**src/rtl/seg7_scan_decoder.sv**
```systemverilog
// Decodes a multiplexed, active-low 7-segment scan bus into three digits.
// A value is published only after MATCH_FRAMES identical, fully settled frames.
module seg7_scan_decoder #(
  parameter int unsigned STABLE_CYC   = 4,
  parameter int unsigned MATCH_FRAMES = 2
) (
  input  logic       clk,
  input  logic       rst_n,
  input  logic [6:0] seg7_in,
  input  logic       seg7_dpt_in,
  input  logic [2:0] dig_sel,
  output logic [3:0] num2,
  output logic [3:0] num1,
  output logic [3:0] num0,
  output logic [2:0] dpt,
  output logic       valid,
  output logic       err
);

  localparam int unsigned CW = $clog2(STABLE_CYC + 1);
  localparam int unsigned MW = $clog2(MATCH_FRAMES + 1);
  localparam logic [CW:0]   STABLE_W = (CW + 1)'(STABLE_CYC);
  localparam logic [CW:0]   RUN_ONE  = (CW + 1)'(1);
  localparam logic [MW-1:0] MATCH_W  = MW'(MATCH_FRAMES);
  localparam logic [MW-1:0] MATCH_1  = MW'(1);

  typedef enum logic [1:0] {WAIT, SETTLE, HELD} state_t;

  state_t      state, state_n;
  logic [CW:0] cnt, cnt_n, run;
  logic        advance, capture;

  logic [6:0]  seg_r, seg_p;
  logic        dp_r, dp_p;
  logic [2:0]  sel_r, sel_p;
  logic        onehot, chg, sel_chg;

  logic [3:0]  dec_val;
  logic        dec_ill;

  logic [11:0]   sh_val, fr_val;
  logic [2:0]    sh_dp, fr_dp, sh_ill, fr_ill;
  logic [2:0]    mask, mask_n;
  logic [17:0]   frame, ref_frame;
  logic [MW-1:0] match_cnt, match_n;
  logic          complete, pend;

  // Input register plus one-cycle history used for change detection
  always_ff @(posedge clk or negedge rst_n) begin
    if (!rst_n) begin
      seg_r <= '0;
      dp_r  <= 1'b0;
      sel_r <= '0;
      seg_p <= '0;
      dp_p  <= 1'b0;
      sel_p <= '0;
    end else begin
      seg_r <= seg7_in;
      dp_r  <= seg7_dpt_in;
      sel_r <= dig_sel;
      seg_p <= seg_r;
      dp_p  <= dp_r;
      sel_p <= sel_r;
    end
  end

  assign onehot  = (sel_r == 3'b001) || (sel_r == 3'b010) || (sel_r == 3'b100);
  assign chg     = {sel_r, seg_r, dp_r} != {sel_p, seg_p, dp_p};
  assign sel_chg = sel_r != sel_p;

  always_comb begin
    dec_val = 4'hF;
    dec_ill = 1'b0;
    case (seg_r)
      7'b1000000: dec_val = 4'd0;
      7'b1111001: dec_val = 4'd1;
      7'b0100100: dec_val = 4'd2;
      7'b0110000: dec_val = 4'd3;
      7'b0011001: dec_val = 4'd4;
      7'b0010010: dec_val = 4'd5;
      7'b0000010: dec_val = 4'd6;
      7'b1111000: dec_val = 4'd7;
      7'b0000000: dec_val = 4'd8;
      7'b0010000: dec_val = 4'd9;
      default:    dec_ill = 1'b1;
    endcase
  end

  always_ff @(posedge clk or negedge rst_n) begin
    if (!rst_n) begin
      state <= WAIT;
      cnt   <= '0;
    end else begin
      state <= state_n;
      cnt   <= cnt_n;
    end
  end

  // A strobe change out of HELD passes through WAIT within the same cycle and
  // counts as the first settled cycle, so back-to-back digits lose no cycle.
  always_comb begin
    state_n = state;
    cnt_n   = cnt;
    run     = RUN_ONE;
    advance = 1'b0;
    unique case (state)
      WAIT: advance = onehot;
      SETTLE: begin
        if (!onehot) begin
          state_n = WAIT;
          cnt_n   = '0;
        end else begin
          run     = chg ? RUN_ONE : cnt + RUN_ONE;
          advance = 1'b1;
        end
      end
      HELD: begin
        if (sel_chg) begin
          if (onehot) advance = 1'b1;
          else        state_n = WAIT;
        end
      end
      default: state_n = WAIT;
    endcase
    if (advance) begin
      if (run >= STABLE_W) begin
        state_n = HELD;
        cnt_n   = '0;
      end else begin
        state_n = SETTLE;
        cnt_n   = run;
      end
    end
  end

  always_comb begin
    capture = advance && (run >= STABLE_W);
  end

  always_comb begin
    fr_val = sh_val;
    fr_dp  = sh_dp;
    fr_ill = sh_ill;
    mask_n = mask;
    if (capture) begin
      mask_n = mask | sel_r;
      case (sel_r)
        3'b001: begin fr_val[3:0]  = dec_val; fr_dp[0] = ~dp_r; fr_ill[0] = dec_ill; end
        3'b010: begin fr_val[7:4]  = dec_val; fr_dp[1] = ~dp_r; fr_ill[1] = dec_ill; end
        3'b100: begin fr_val[11:8] = dec_val; fr_dp[2] = ~dp_r; fr_ill[2] = dec_ill; end
        default: ;
      endcase
    end
    complete = capture && (mask_n == 3'b111);
    frame    = {fr_val, fr_dp, fr_ill};
    if (frame == ref_frame)
      match_n = (match_cnt == MATCH_W) ? MATCH_W : match_cnt + MATCH_1;
    else
      match_n = MATCH_1;
  end

  // Publication lags frame completion by one cycle via pend
  always_ff @(posedge clk or negedge rst_n) begin
    if (!rst_n) begin
      sh_val    <= '0;
      sh_dp     <= '0;
      sh_ill    <= '0;
      mask      <= '0;
      ref_frame <= '0;
      match_cnt <= '0;
      pend      <= 1'b0;
      num2      <= '0;
      num1      <= '0;
      num0      <= '0;
      dpt       <= '0;
      err       <= 1'b0;
      valid     <= 1'b0;
    end else begin
      valid <= 1'b0;
      pend  <= 1'b0;
      if (capture) begin
        sh_val <= fr_val;
        sh_dp  <= fr_dp;
        sh_ill <= fr_ill;
        mask   <= complete ? 3'b000 : mask_n;
      end
      if (complete) begin
        ref_frame <= frame;
        match_cnt <= match_n;
        pend      <= (match_n == MATCH_W);
      end
      if (pend && (ref_frame[17:3] != {num2, num1, num0, dpt})) begin
        {num2, num1, num0, dpt} <= ref_frame[17:3];
        err   <= |ref_frame[2:0];
        valid <= 1'b1;
      end
    end
  end

endmodule

```
**config.mk**
```make
export PLATFORM = asap7
export DESIGN_NAME = seg7_scan_decoder
export DESIGN_NICKNAME = d
export VERILOG_FILES = /design/src/rtl/seg7_scan_decoder.sv
export SDC_FILE = /design/constraint.sdc
export NUM_CORES = 1
export LEC_CHECK = 0
export BUFFER_PORTS_ARGS = -buffer_cell BUFx2_ASAP7_75t_R
export CORE_MARGIN = 1
export CORE_UTILIZATION = 30
export CORNER = TC
export CTS_BUF_LIST = BUFx4_ASAP7_75t_R
export DETAILED_ROUTE_END_ITERATION = 16
export HOLD_SLACK_MARGIN = 15.0
export MAX_ROUTING_LAYER = M5
export SLEW_MARGIN = 20
export SYNTH_ARGS = -nofsm -noshare
export SYNTH_HDL_FRONTEND = slang
export SYNTH_SLANG_ARGS = --single-unit
```
**constraint.sdc**
```tcl
# times in ps, capacitances in fF
create_clock -name clk -period 545 [get_ports clk]
set_input_delay 109 -clock clk [delete_from_list [all_inputs] [get_ports clk]]
set_output_delay 109 -clock clk [all_outputs]
set_load 0.5 [all_outputs]
```
# Yosys cells after proc, flatten, opt, wreduce, memory -nomap -nowiden
# Cells that the tools add are included.
# word_totals
ff_bits,87
latchBits,0
mem_bits_rw,0
romBits,0
out_inout_bits,17
elab_cells,97
memories,0
# op_classes
addsub,2
n_mul,0
div_mod_pow,0
magnitude_cmp,1
eq_ne,24
shifts,0
n_mux,35
n_bitwise,2
n_reduce_logical,12
# op_table
operator,n
two-way mux 4 bit,10
case mux 4 bit (10 select lines),1
"equality test 7 x 5 -> 1 bit, second input constant",3
"equality test 7 bit, second input constant",3
equality test 18 bit,1
inequality test 15 bit,1
"equality test 7 x 6 -> 1 bit, second input constant",2
two-way mux 12 bit,1
two-way mux 2 bit,6
two-way mux 3 bit,4
two-way mux 1 bit,11
inequality test 11 bit,1
OR reduction 10 bit,1
"equality test 7 x 2 -> 1 bit, second input constant",1
logical NOT 7 bit,1
"equality test 2 bit, second input constant",3
"equality test 3 bit, second input constant",2
case mux 2 bit (3 select lines),1
"adder 4 x 1 -> 4 bit, second input constant",1
">= comparator 4 x 3 -> 1 bit, second input constant",1
AND reduction 2 bit,2
"equality test 3 x 1 -> 1 bit, second input constant",1
"equality test 3 x 2 -> 1 bit, second input constant",1
logical AND 1 bit,3
13 further kinds,14

# Depth between registers and ports, before layout
# Gate-level depths: netlist of run 1.
# logic_depth
word_depth,12
depth_mapped,12
depth_no_buf,9

# Least setup slack after synthesis of run 1
# No wires, ideal clock.
# synth_path
path_kind,flip-flop to flip-flop
start,register seg_r[2]
end,register pend
arrival_time_ps,392.4
slack_ps,132.8
path_stages_with_launch,12
period_less_slack_ps,412.2
cell_sequence,DFFASRHQNx1 AND4x1 AND4x1 AOI21x1 AND3x1 BUFx6f OR2x2 OA21x2 BUFx6f XOR2x2 AND5x1 AND3x2
# synth_via
elab_chain_cells,11
elab_cells_between_ends,35
classes_between,1 x order compare; 13 x eq/ne; 17 x mux; 4 x reduce/logical
# synth_rtl
item,line_no,source
from (decl),33,"logic [6:0] seg_r, seg_p;"
from (signal assigned),58,seg_r <= seg7_in;
inequality test 11 bit,68,"assign chg = {sel_r, seg_r, dp_r} != {sel_p, seg_p, dp_p};"
two-way mux 4 bit,113,run = chg ? RUN_ONE : cnt + RUN_ONE;
two-way mux 4 bit,109,if (!onehot) begin
two-way mux 4 bit,106,unique case (state)
>= comparator 4 x 3 -> 1 bit,137,capture = advance && (run >= STABLE_W);
logical AND 1 bit,137,
two-way mux 3 bit / two-way mux 12 bit (equally long branches),145,if (capture) begin
equality test 18 bit,156,if (frame == ref_frame)
two-way mux 2 bit,156,
equality test 2 bit,190,pend <= (match_n == MATCH_W);
two-way mux 1 bit (*),187,if (complete) begin
to (signal assigned),190,
to (decl),46,"logic complete, pend;"
# Every way passes the cells marked *; elsewhere a longest branch is shown, timed or not.
# A chain may end at the register's enable or synchronous reset.

# Worst setup path after layout of run 1
# layout_path
start,register sel_r[0]
end,register match_cnt[0]
# layout_via
elab_chain_cells,10
elab_cells_between_ends,33
classes_between,1 x order compare; 7 x eq/ne; 20 x mux; 1 x bitwise; 4 x reduce/logical
# layout_rtl
item,line_no,source
from (decl),35,"logic [2:0] sel_r, sel_p;"
from (signal assigned),60,sel_r <= dig_sel;
branches (longest 10 deep; another with >= comparator 4 x 3 -> 1 bit),--,
to (signal assigned),189,match_cnt <= match_n;
to (decl),45,"logic [MW-1:0] match_cnt, match_n;"
# Several ways; the timed one is not identified.

==> results of run 1 <==
==> logic make-up after synthesis <==
| kind of cell | share of synthesized area (%) |
|---|---|
| AOI/OAI and AO/OA | 17.0 |
| xor gates and xnor gates | 10.6 |
| buffers and inverters | 6.79 |
| DFF | 45.3 |
| other | 0.0616 |
| and+or+nand+nor | 20.2 |
==> cells in the mapped netlist (3+ instances only) <==
master	number
XNOR2x1_ASAP7_75t_R	8
AND3x1_ASAP7_75t_R	11
XOR2x2_ASAP7_75t_R	10
BUFx6f_ASAP7_75t_R	11
NOR3x1_ASAP7_75t_R	4
OA21x2_ASAP7_75t_R	41
INVx1_ASAP7_75t_R	42
AND5x1_ASAP7_75t_R	8
AOI21x1_ASAP7_75t_R	13
AND4x1_ASAP7_75t_R	10
NAND3x1_ASAP7_75t_R	3
NAND2x1_ASAP7_75t_R	43
AND4x2_ASAP7_75t_R	3
OA31x2_ASAP7_75t_R	4
XOR2x1_ASAP7_75t_R	3
OR2x2_ASAP7_75t_R	8
AO211x2_ASAP7_75t_R	7
OR3x1_ASAP7_75t_R	13
NOR2x1_ASAP7_75t_R	14
INVx2_ASAP7_75t_R	3
OR5x1_ASAP7_75t_R	4
BUFx2_ASAP7_75t_R	7
XNOR2x2_ASAP7_75t_R	25
BUFx3_ASAP7_75t_R	5
AND2x2_ASAP7_75t_R	13
OR4x1_ASAP7_75t_R	7
AO21x1_ASAP7_75t_R	24
DFFASRHQNx1_ASAP7_75t_R	85
==> worst max-delay path, delay by kind of cell (launching register included) <==
kind,cells,cell delay (ps)
AO/OA/AOI/OAI,4,186
AND/OR/NAND/NOR,3,160
flip-flops,1,92
buffers and inverters,1,21
==> cell usage in the layout (no fill, tap or decap), drive strengths merged <==
cell type,n
DFFASRHQN,85
OR4,7
AO22,1
OR5,4
BUF,42
CKINVDC,1
OA31,4
AOI211,2
AO211,7
OA22,1
OAI21,2
XNOR2,33
AO32,1
AND3,12
OA33,1
AOI21,13
OR2,8
OR3,13
XOR2,13
INV,53
AND2,13
NAND3,3
NOR2,15
NAND2,43
TIEHI,85
OAI22,2
AND4,13
NOR3,4
AO21,24
OA211,1
AND5,10
AO31,1
OA21,41
==> power breakdown <==
group,internal (W),leakage (nW),total [W],switching [W]
combinational,0.00000898,47.0,0.0000240,0.0000149
clock,0.0000361,1.75,0.000105,0.0000691
sequential,0.000114,12.9,0.000119,0.00000435
==> worst max-delay path by stage <==
stage                        from                  endpoint  cells after the start
4_1_cts        sel_r[0]$_DFF_PN0_  match_cnt[0]$_DFFE_PN0P_                      8
3_3_place_gp   sel_r[0]$_DFF_PN0_  match_cnt[0]$_DFFE_PN0P_                      8
2_1_floorplan  seg_r[2]$_DFF_PN0_            pend$_DFF_PN0_                     11
6_report       sel_r[0]$_DFF_PN0_  match_cnt[0]$_DFFE_PN0P_                      8
5_1_grt        sel_r[0]$_DFF_PN0_  match_cnt[0]$_DFFE_PN0P_                      8
3_5_place_dp   sel_r[0]$_DFF_PN0_  match_cnt[0]$_DFFE_PN0P_                      8
==> cell type report <==
| type | instances | area (sq um) |
|---|---|---|
| inverter | 47 | 2.16 |
| clock inverter | 7 | 0.802 |
| tap | 112 | 3.27 |
| timing repair buffer | 33 | 2.84 |
| clock buffer | 9 | 0.919 |
| sequential | 85 | 32.2 |
| fill | 1074 | 152 |
| tie | 85 | 3.72 |
| multi-input combinational | 292 | 34.0 |
==> per-stage QoR <==
stage / total power (W) / std cells
floorplan: 0.000139 / 533
CTS: 0.000249 / 668
detailed placement: 0.000145 / 652
global route: 0.000259 / 670
finish: 0.000248 / 670
global placement: 0.000145 / 652
==> state kept, by name, summed over array words and instances (netlist names), 4 cells and up <==
name       flops
ref_frame     18
sh_val        12
seg_p          7
seg_r          7
num0           4
num1           4
num2           4
==> layer usage <==
| metal | vias to the layer above | GRT usage (%) |
|---|---|---|
| M7 | - | - |
| M5 | 0 | 0.899 |
| M1 | 1622 | - |
| M3 | 165 | 10.3 |
| M2 | 2529 | 13.1 |
| M6 | 0 | - |
| M4 | 21 | 2.09 |
==> flow_results.org, run 1 <==
** Worst hold path
- Hold-critical path depth :: 1
- The startpoint identified for the worst hold timing path is seg7_dpt_in.
- Hold WC Path Type :: in -> reg
- The worst hold path terminates at dp_r$_DFF_PN0_.

** Global route
- Global routing consumed, over all layers together, 6.99% of the routing resources.
- Wire length of the first global-routing pass :: 2.07 mm
- Entering global routing, the biggest net connects 54 pins.
- Number of global-route vias before repair :: 4,022
- After global routing the overflow that remains totals 0.

** STA
- The final count of hold timing violations was 0.
- Rel. slew slack :: 25.6%
- Clock Skew :: 4.95 ps
- Max frequency :: 2130 MHz
- In the post-route analysis, the smallest setup slack over all paths is 75.5 ps.
- For the finished layout, the period the worst path requires is 470 ps.
- Share of the clock period used by the worst path after layout :: 86.1%
- Final-layout worst hold slack :: 39.8 ps
- For the pin with the worst max-slew slack, the measured transition is 238 ps.
- Number of max-slew violations in the final report :: 0
- Setup repair after global routing left no endpoint under its margin.
- Final setup fails :: 0
- In the final timing run, aggregate negative setup slack is 0 ps.

** Die
- After floorplanning, the core was divided into 56 placement rows.
- For this configuration, the core starts out at a cell density of 30.6%.
- After floorplanning, the core was sized to cover 232 sq um.
- The die covers 302 sq um.
- Number of top-level pins :: 30
- Measured along the x axis, the die boundary spans 17.4 microns.
- DIE HEIGHT :: 17.4 microns

** Run status
- The flow ran to the end, and the final reports show no timing, DRC or antenna violations.

** Synthesis
- For this run, the number of Yosys warnings is 1.
- Synthesized area divided by synthesized cell count :: 0.158 sq um
- Counting every instance in the synthesized netlist gives 449.
- Unique cell type count in the Yosys netlist :: 43
- Seq cells post-synth :: 85
- Mapped cell area :: 71.1 sq um
- The most used flip-flop cell after synthesis is DFFASRHQNx1_ASAP7_75t_R.
- Area leader, netlist :: DFFASRHQNx1_ASAP7_75t_R
- Async set-reset flop share out of synthesis :: 100%
- Summing the sequential cell areas from Yosys gives 45.3% of the chip area.
- Area share of the leading cell type in the synthesized netlist :: 45.3%
- Ranked by total cell area, the synthesized netlist is headed by DFFASRHQNx1_ASAP7_75t_R 45%, OA21x2_ASAP7_75t_R 5.9%, XNOR2x2_ASAP7_75t_R 5.6%.

** Clocking
- Clock tree synthesis inserted a total of 9 buffers.
- Setup Buffers After CTS :: 0
- Buffers inserted to repair hold after CTS numbered 0.
- Clock tree from TritonCTS :: built
- Clock sink total :: 85
- Clk Latency, worst-skew pair :: 68 ps
- The clock passes through at most 2 buffers.
- Once the clock tree was built, the resizer swapped 0 gates to a different size.
- The root buffer cell chosen for the clock tree is BUFx4_ASAP7_75t_R.
- H-Tree Level Count :: 3
- After clock tree synthesis, the clock-pin slew on the worst setup and hold paths is 26 ps.

** Critical path
- Data on the critical path arrives at its endpoint at 532 ps.
- Worst Path Required :: 608 ps
- The largest single stage delay on the critical path is 92 ps.
- R2r startpoint :: sel_r[0]$_DFF_PN0_
- Largest driver fanout on the critical path :: 16
- For flop-to-flop paths, the worst setup slack is 75 ps.
- Cell chain of the critical path :: INVx3 -> OR4x1 -> AO21x1 -> AO21x1 -> OR3x1 -> AO21x1 -> OR5x1 -> OA31x2
- Type of origin of the critical path :: flip-flop
- Worst Setup Path Type :: reg -> reg
- Cell at the slowest stage of the critical path :: DFFASRHQNx1_ASAP7_75t_R
- By instance count, the cell type seen most on the critical path is AO21x1_ASAP7_75t_R.
- Crit end category :: flip-flop
- The number of cells on the worst reg-to-reg path is 8.
- In this run the critical register-to-register path is captured at match_cnt[0]$_DFFE_PN0P_.

** Job
- Number of maximum-capacitance constraint violations :: 0

** Placement
- Post-placement worst setup slack :: 83.3 ps
- Cell area reported after detailed placement :: 77.7 sq um
- Routability-driven placement congestion ratio :: 0.595
- Detailed placement finished with a half-perimeter wire length of 955 microns.
- The count of buffers added on input and output ports is 29.

** Final layout
- Util after Layout :: 34.5%
- In the final layout, the share of cells above drive strength 1 is 31.0%.
- Final design instance area without fill :: 79.9 sq um
- For this run, the post-layout net count is 566.
- Growth of design area from synthesis to finish :: 12.4%
- The number of antenna diodes in the final layout is 0.

** Detailed routing
- In the final routing, the length of wire on M2 measures 574 microns.
- Antenna-violating nets left :: 0
- Aggregate routed wire length :: 1.29 mm
- Count of TritonRoute iterations in the first routing pass :: 3
- DRC violation count after routing :: 0
- Max Used Layer :: M5
- WL M4 :: 84 microns
- Total via count in the routed design :: 4,337
- After detailed routing, the M3 layer carries 616 microns of wire.
- Dividing the detail-routed wire length by the instance count gives 1.92 microns.
- Via-to-Cell Ratio :: 6.47
- Detailed Route Iter0 Violations :: 124

** Power
- In this run the static leakage power is 61.6 nW.
- Peak supply drop :: 1040 uV
- For this design the ratio of total power to cell area is 3100 mW/mm^2.
Power figures use the tool's default switching activity.
==> inputs of run 2 (changes only) <==
CORE_ASPECT_RATIO = 1.25   (was not set)
==> flow_results.org, run 2 (same netlist as run 1, synthesis figures left out) <==
** Detailed routing
- M2 layer wirelength in the final routing :: 534 microns (was 574 microns)
- Via-to-Cell Ratio :: 6.27 (was 6.47)
- The post-route DRC violation count is 0 (unchanged).
- The DRC marker count from the first detailed-route iteration came to 111 (was 124).
- WL M3 :: 677 microns (was 616 microns)
- The total wirelength of the detailed-routed design is 1.29 mm (about the same).
- Antenna-violating nets left :: 0 (unchanged)
- The routed length per placed instance came to 1.90 microns (was 1.92 microns).
- Count of TritonRoute iterations in the first routing pass :: 4 (was 3)
- WL M4 :: 59 microns (was 84 microns)
- The vias after detailed routing is 4,278 (was 4,337).

** Power
- The design internal power was 0.000162 W (was 0.000159 W).
- The switching portion of total power came to 33.8% (was 35.7%).
- Peak supply drop :: 1070 uV (was 1040 uV)
- Relative contribution of combinational cells to total power :: 9.4% (was 9.7%)
- Clock power frac :: 42.0% (was 42.5%)
- Net switching power figure :: 0.0000824 W (was 0.0000884 W)
- Leakage power of the design :: 60.8 nW (was 61.6 nW)
- The post-route total power is 0.000244 W (was 0.000248 W).
- The power density over the cells came to 3070 mW/mm^2 (was 3100 mW/mm^2).
- Flop pwr share :: 48.6% (was 47.9%)

** Die
- Die Outline Area :: 303 sq um (was 302 sq um)
- Horizontal die dimension :: 15.8 microns (was 17.4 microns)
- The number of top-level pins is 30 (unchanged).
- The starting utilization of the core area was 30.5% (was 30.6%).
- The area of the core region was 233 sq um (was 232 sq um).
- Count of standard-cell rows :: 63 (was 56)
- DIE HEIGHT :: 19.2 microns (was 17.4 microns)

** Critical path
- The maximum single-stage delay on the critical path is 92 ps (about the same).
- Cell at the slowest stage of the critical path :: DFFASRHQNx1_ASAP7_75t_R (unchanged)
- The worst endpoint data arrival time is 531 ps (was 532 ps).
- The type of the worst setup path is reg -> reg (unchanged).
- Type of origin of the critical path :: flip-flop (unchanged)
- The capture instance of the worst register-to-register path was match_cnt[0]$_DFFE_PN0P_ (unchanged).
- Cell chain of the critical path :: INVx3 -> OR4x1 -> AO21x1 -> AO21x1 -> OR3x1 -> AO21x1 -> OR5x1 -> OA31x2 (unchanged)
- The endpoint type of the worst setup path is a flip-flop (unchanged).
- Worst r2r path cells :: 8 (unchanged)
- Number of buffers and inverters on the critical path :: 1 (unchanged)
- The largest fanout on the critical path was 16 (unchanged).
- Worst Path Required :: 607 ps (was 608 ps)
- Launch point of the critical path :: sel_r[0]$_DFF_PN0_ (unchanged)
- The family with the most delay on the worst path is compound AO/OA/AOI/OAI gates (unchanged).
- The worst reg2reg path startpoint is sel_r[0]$_DFF_PN0_ (unchanged).
- The most frequent cell on the critical path was AO21x1_ASAP7_75t_R (unchanged).
- Minimum setup slack among reg-to-reg paths :: 76 ps (was 75 ps)

** Run status
- Status :: completed (unchanged)

** STA
- Setup repair after global routing missed its margin: no (unchanged).
- Final setup fails :: 0 (unchanged)
- Minimum period implied by the final worst setup slack :: 469 ps (was 470 ps)
- Max frequency :: 2130 MHz (about the same)
- The remaining max-slew budget at the tightest pin is 25.8% (was 25.6%).
- The worst hold margin is 40.6 ps (was 39.8 ps).
- Setup_tns :: 0 ps (unchanged)
- The final worst-path cycle share is 86.1% (about the same).
- The final count of hold timing violations is 0 (unchanged).
- The number of slew-limit violations in the final report was 0 (unchanged).
- Worst Tran Pin Value :: 237 ps (was 238 ps)
- Clock Skew :: 4.33 ps (was 4.95 ps)

** Clocking
- The H-tree level count is 3 (unchanged).
- The number of hold buffers added after CTS is 0 (unchanged).
- Clock tree from TritonCTS :: built (unchanged)
- The latest clock arrival within the worst-skew pair was 66 ps (was 68 ps).
- Clock sink total :: 85 (unchanged)
- Cts repair resizes :: 0 (unchanged)
- Setup Buffers After CTS :: 0 (unchanged)
- Clock transition at the register clock pins on the worst setup and hold paths after CTS :: 26 ps (about the same)
- The number of buffers added by the clock tree synthesis step was 9 (unchanged).
- Maximum count of clock buffers along a single path :: 2 (unchanged)
- The clock root buffer master is BUFx4_ASAP7_75t_R (unchanged).

** Final layout
- The register with the most flip-flops was ref_frame (unchanged).
- The fill cell total of the finished layout is 1,069 (was 1,074).
- Registers with the highest flip-flop counts: ref_frame: 18 flops, sh_val: 12 flops (unchanged).
- The flip-flop count of the largest register, all copies and words added came to 18 (unchanged).
- Growth of design area from synthesis to finish :: 11.9% (was 12.4%)
- The number of antenna repair diodes is 0 (unchanged).
- The final core utilization came to 34.1% (was 34.5%).
- The number of nets in the finished design is 564 (was 566).
- Fraction of layout cells with a size suffix above 1 :: 30.8% (was 31.0%)
- Highest-count cells in the layout ignoring fill and taps :: 85 x DFFASRHQNx1_ASAP7_75t_R, 85 x TIEHIx1_ASAP7_75t_R, 43 x NAND2x1_ASAP7_75t_R, 42 x INVx1_ASAP7_75t_R, 41 x OA21x2_ASAP7_75t_R (unchanged)

** Worst hold path
- Hold Startpoint :: dig_sel[2] (was seg7_dpt_in)
- The worst hold-check path type was in -> reg (unchanged).
- Hold Path Sink :: sel_r[2]$_DFF_PN0_ (was dp_r$_DFF_PN0_)
- The worst hold path depth came to 1 (unchanged).

** Global route
- The leftover overflow at the end of global routing is 0 (unchanged).
- Number of global-route vias before repair :: 4,055 (was 4,022)
- The largest net degree at the start of global routing was 52 (was 54).
- The wire length of the first global-routing pass was 2.08 mm (was 2.07 mm).
- Total global-route track usage :: 7.07% (was 6.99%)

** Placement
- The sum of net half-perimeters after detailed placement is 990 microns (was 955 microns).
- The count of buffers inserted at the top-level ports was 29 (unchanged).
- The placer congestion estimate came to 0.625 (was 0.595).

** Job
- The count of max-cap constraint violations is 0 (unchanged).
-- run 2: cell count changes in the layout (fill, tap and decap cells not counted) --
cell                      previous run  this run
BUFx4_ASAP7_75t_R                    9        11
BUFx12_ASAP7_75t_R                   1         0
BUFx12f_ASAP7_75t_R                  1         0
CKINVDCx5p33_ASAP7_75t_R             1         0
INVx2_ASAP7_75t_R                    5         6
INVx3_ASAP7_75t_R                    4         3
INVx4_ASAP7_75t_R                    0         1
INVx5_ASAP7_75t_R                    1         0
INVx6_ASAP7_75t_R                    1         0
-- run 2: metrics by stage --
| stage | std cells | area [sq um] | worst slack (ps) |
|---|---|---|---|
| after floorplan | 533 | 74.7 | 133 |
| after global placement | 666 | 78.1 | 92.9 |
| after detailed placement | 666 | 78.1 | 83.6 |
| after CTS | 682 | 79.5 | 79.1 |
| after global routing | 682 | 79.5 | 65.0 |
| final | 682 | 79.5 | 75.6 |
-- run 2: layout make-up --
type	instances	area [sq um]	share of cell area (%)
Inverter	47	2.16	2.71
Clock inverter	5	0.335	0.422
Clock buffer	11	1.12	1.41
Timing Repair Buffer	31	2.35	2.95
Multi-Input combinational cell	292	34.0	42.7
Tap cell	126	3.67	4.62
Tie cell	85	3.72	4.67
Sequential cell	85	32.2	40.5
-- run 2: worst max path at each step --
stage	slack (ps)	depth (start not counted)	end
6_report	76	8	match_cnt[0]$_DFFE_PN0P_
5_1_grt	65	8	match_cnt[0]$_DFFE_PN0P_
4_1_cts	79	8	match_cnt[0]$_DFFE_PN0P_
3_5_place_dp	84	8	match_cnt[0]$_DFFE_PN0P_
3_3_place_gp	93	8	match_cnt[0]$_DFFE_PN0P_
2_1_floorplan	133	11	pend$_DFF_PN0_
-- run 2: power by group through the flow --
stage                     registers [W]  clock network (W)  logic (W)
after floorplan                0.000121                  0  0.0000189
after global placement         0.000122                  0  0.0000226
after CTS                      0.000119           0.000105  0.0000229
after detailed placement       0.000122                  0  0.0000229
after global routing           0.000119           0.000111  0.0000245
final                          0.000119           0.000103  0.0000229
-- run 2: layer usage --
metal	GRT usage, %	vias to the layer above	share of wire [%]
M7	-	-	0
M2	12.3	2488	41
M4	1.20	20	4.6
M6	-	0	0
M3	11.4	147	52
M5	1.48	0	1.7
M1	-	1623	-
==> inputs of run 3 (changes only) <==
CELL_PAD_IN_SITES_DETAIL_PLACEMENT = 1   (was not set)
CELL_PAD_IN_SITES_GLOBAL_PLACEMENT = 1   (was not set)
PLACE_DENSITY_LB_ADDON = 0.1   (was not set)
==> flow_results.org, run 3 (same netlist as run 1, synthesis figures left out) <==
** Run status
- Status: completed (unchanged).

** Final layout
- The non-filler instance count after layout came to 683 (was 682).
- The share of cells above drive strength 1 was 30.9% (was 30.8%).
- The number of antenna repair diodes was 0 (unchanged).
- Biggest register :: ref_frame (unchanged)
- Registers with the highest flip-flop counts: ref_frame: 18 flops, sh_val: 12 flops (unchanged).
- Highest-count cells in the layout ignoring fill and taps: 85 x DFFASRHQNx1_ASAP7_75t_R, 85 x TIEHIx1_ASAP7_75t_R, 43 x NAND2x1_ASAP7_75t_R, 42 x INVx1_ASAP7_75t_R, 41 x OA21x2_ASAP7_75t_R (unchanged).
- Largest register FFs :: 18 (unchanged)
- The post-route cell area came to 80.1 sq um (was 79.5 sq um).
- The growth of design area from synthesis to finish came to 12.7% (was 11.9%).
- The number of nets in the finished design is 566 (was 564).

** Detailed routing
- WL M4 :: 42 microns (was 59 microns)
- The routed length per placed instance came to 2.15 microns (was 1.90 microns).
- The vias after detailed routing is 4,283 (was 4,278).
- The post-detailed-route via-to-cell ratio was 6.27 (about the same).
- The remaining number of nets flagged by the antenna check after routing was 0 (unchanged).
- M2 layer wirelength in the final routing :: 606 microns (was 534 microns)
- Detailed Route Iter0 Violations :: 113 (was 111)
- WL M3 :: 789 microns (was 677 microns)
- The post-route DRC violation count was 0 (unchanged).
- The first-pass detailed-route iteration total came to 2 (was 4).
- Aggregate routed wire length :: 1.47 mm (was 1.29 mm)

** Critical path
- Worst Path Required :: 606 ps (was 607 ps)
- Worst path arrival time :: 531 ps (about the same)
- The endpoint type of the worst setup path is a flip-flop (unchanged).
- The type of the worst setup path is reg -> reg (unchanged).
- Type of origin of the critical path :: flip-flop (unchanged)
- Largest driver fanout on the critical path :: 16 (unchanged)

** Die
- The chip height came to 19.2 microns (unchanged).
- Count of standard-cell rows :: 63 (unchanged)
- The area of the core region came to 233 sq um (unchanged).
- Number of top-level pins :: 30 (unchanged)
- Horizontal die dimension :: 15.8 microns (unchanged)
- Effective utilization at floorplan :: 30.5% (unchanged)
- The area of the die is 303 sq um (unchanged).

** Power
- The clock network fraction of total power came to 41.1% (was 42.0%).
- The part of the total power dissipated in sequential elements is 48.8% (was 48.6%).
- Power density over the cells :: 3030 mW/mm^2 (was 3070 mW/mm^2)
- The switching portion of total power was 34.2% (was 33.8%).
- Peak supply drop :: 927 uV (was 1070 uV)
- The power share of the combinational group is 10.0% (was 9.4%).
- The switching power was 0.0000830 W (was 0.0000824 W).
- Leakage power of the design :: 61.6 nW (was 60.8 nW)
- The design internal power was 0.000160 W (was 0.000162 W).

** STA
- Min setup slack post-route :: 75.4 ps (was 75.6 ps)
- Share of the clock period used by the worst path after layout :: 86.2% (was 86.1%)
- The setup TNS came to 0 ps (unchanged).
- Number of max-slew violations in the final report :: 0 (unchanged)
- Setup repair after global routing missed its margin: no (unchanged).
- The final count of negative-setup-slack endpoints was 0 (unchanged).
- Count of endpoints failing hold in the final timing report :: 0 (unchanged)
- Rel. slew slack :: 25.6% (was 25.8%)
- The peak clock frequency supported by timing is 2130 MHz (about the same).
- Clock Skew :: 5.09 ps (was 4.33 ps)
- Worst Tran Pin Value :: 238 ps (was 237 ps)
- Minimum period implied by the final worst setup slack :: 470 ps (was 469 ps)

** Clocking
- The number of buffers added by the clock tree synthesis step came to 9 (unchanged).
- The worst-case clock buffer depth came to 2 (unchanged).
- The number of hold buffers added after CTS came to 0 (unchanged).
- The post-CTS resize count is 0 (unchanged).
- The H-tree level count came to 3 (unchanged).
- The clock root buffer master is BUFx4_ASAP7_75t_R (unchanged).
- Clk Latency, worst-skew pair :: 66 ps (about the same)
- The clock slew seen by the registers of the worst setup and hold paths is 27 ps (was 26 ps).
- The clock tree from TritonCTS is built (unchanged).
- Setup Buffers After CTS :: 0 (unchanged)
- The clock sink total is 85 (unchanged).

** Job
- The count of max-cap constraint violations is 0 (unchanged).

** Placement
- Post-placement worst setup slack :: 78.2 ps (was 83.6 ps)
- Routability-driven placement congestion ratio :: 0.580 (was 0.625)
- The sum of net half-perimeters after detailed placement is 1.09 mm (was 990 microns).
- The count of buffers inserted at the top-level ports was 29 (unchanged).
- The cell area after placement was 78.0 sq um (was 78.1 sq um).
- The instance count after placement with tap cells included was 666 (unchanged).

** Global route
- Wire length of the first global-routing pass :: 2.28 mm (was 2.08 mm)
- The largest net degree at the start of global routing is 71 (was 52).
- Number of global-route vias before repair :: 4,187 (was 4,055)
- The leftover overflow at the end of global routing came to 0 (unchanged).
- The total global-route track usage came to 7.99% (was 7.07%).

** Worst hold path
- The worst hold-check path type was in -> async (was in -> reg).
==> run 3: changes by cell type in the layout (fill, tap and decap cells not counted) <==
cell,delta
INVx3_ASAP7_75t_R,+1
BUFx3_ASAP7_75t_R,+2
BUFx6f_ASAP7_75t_R,-1
BUFx2_ASAP7_75t_R,-1
BUFx16f_ASAP7_75t_R,+2
INVx2_ASAP7_75t_R,-1
BUFx4_ASAP7_75t_R,-1
==> run 3: through the flow <==
step           total power (W)  hold slack [ps]  utilization, %
3_5_place_dp          0.000145             56.8            33.5
3_3_place_gp          0.000145             57.5            33.5
4_1_cts               0.000246             36.9            34.0
5_1_grt               0.000255             33.4            34.3
6_report              0.000243             39.6            34.3
2_1_floorplan         0.000139             54.7               -
==> run 3: critical path, stage by stage (launching register included) <==
cell,delay (ps)
DFFASRHQNx1_ASAP7_75t_R,92
INVx3_ASAP7_75t_R,21
OR4x1_ASAP7_75t_R,46
AO21x1_ASAP7_75t_R,33
AO21x1_ASAP7_75t_R,59
OR3x1_ASAP7_75t_R,52
AO21x1_ASAP7_75t_R,70
OR5x1_ASAP7_75t_R,62
OA31x2_ASAP7_75t_R,26
==> run 3: path summary, 6_finish.rpt <==
path                                      from                        to  slack (ps)  cells past startpoint
min reg2reg                mask[1]$_DFFE_PN0P_       mask[1]$_DFFE_PN0P_          56                      1
min in group clk                    seg7_in[1]        seg_r[1]$_DFF_PN0_          40                      1
min                                      rst_n       num1[1]$_DFFE_PN0P_          40                      1
max reg2reg                 sel_r[0]$_DFF_PN0_  match_cnt[0]$_DFFE_PN0P_          75                      8
max                         sel_r[0]$_DFF_PN0_  match_cnt[0]$_DFFE_PN0P_          75                      8
max in group asynchronous                rst_n      sh_dp[2]$_DFFE_PN0P_         437                      2
==> run 3: power by group through the flow <==
stage	clock, W	sequential, W	combinational, W
2_1_floorplan	0	0.000121	0.0000189
3_3_place_gp	0	0.000122	0.0000230
3_5_place_dp	0	0.000122	0.0000230
4_1_cts	0.000104	0.000119	0.0000230
5_1_grt	0.000110	0.000119	0.0000262
6_report	0.0000998	0.000119	0.0000244
==> run 3: area by class of cell <==
cell class              instances  area (sq um)
clock buffers                  10          1.02
well taps                     126          3.67
fillers                      1289           153
tie cells                      85          3.72
flip-flops and latches         85          32.2
multi-input cells             292          34.0
inverters                      47          2.16
clock inverters                 5         0.350
repair buffers                 33          2.95
==> run 3: per-layer routing <==
layer | global-route usage (%) | vias to the layer above | share of wire (%)
M1 | - | 1622 | -
M2 | 13.4 | 2550 | 41
M3 | 13.4 | 89 | 54
M4 | 1.11 | 22 | 2.9
M5 | 1.74 | 0 | 1.9
M6 | - | 0 | 0
M7 | - | - | 0
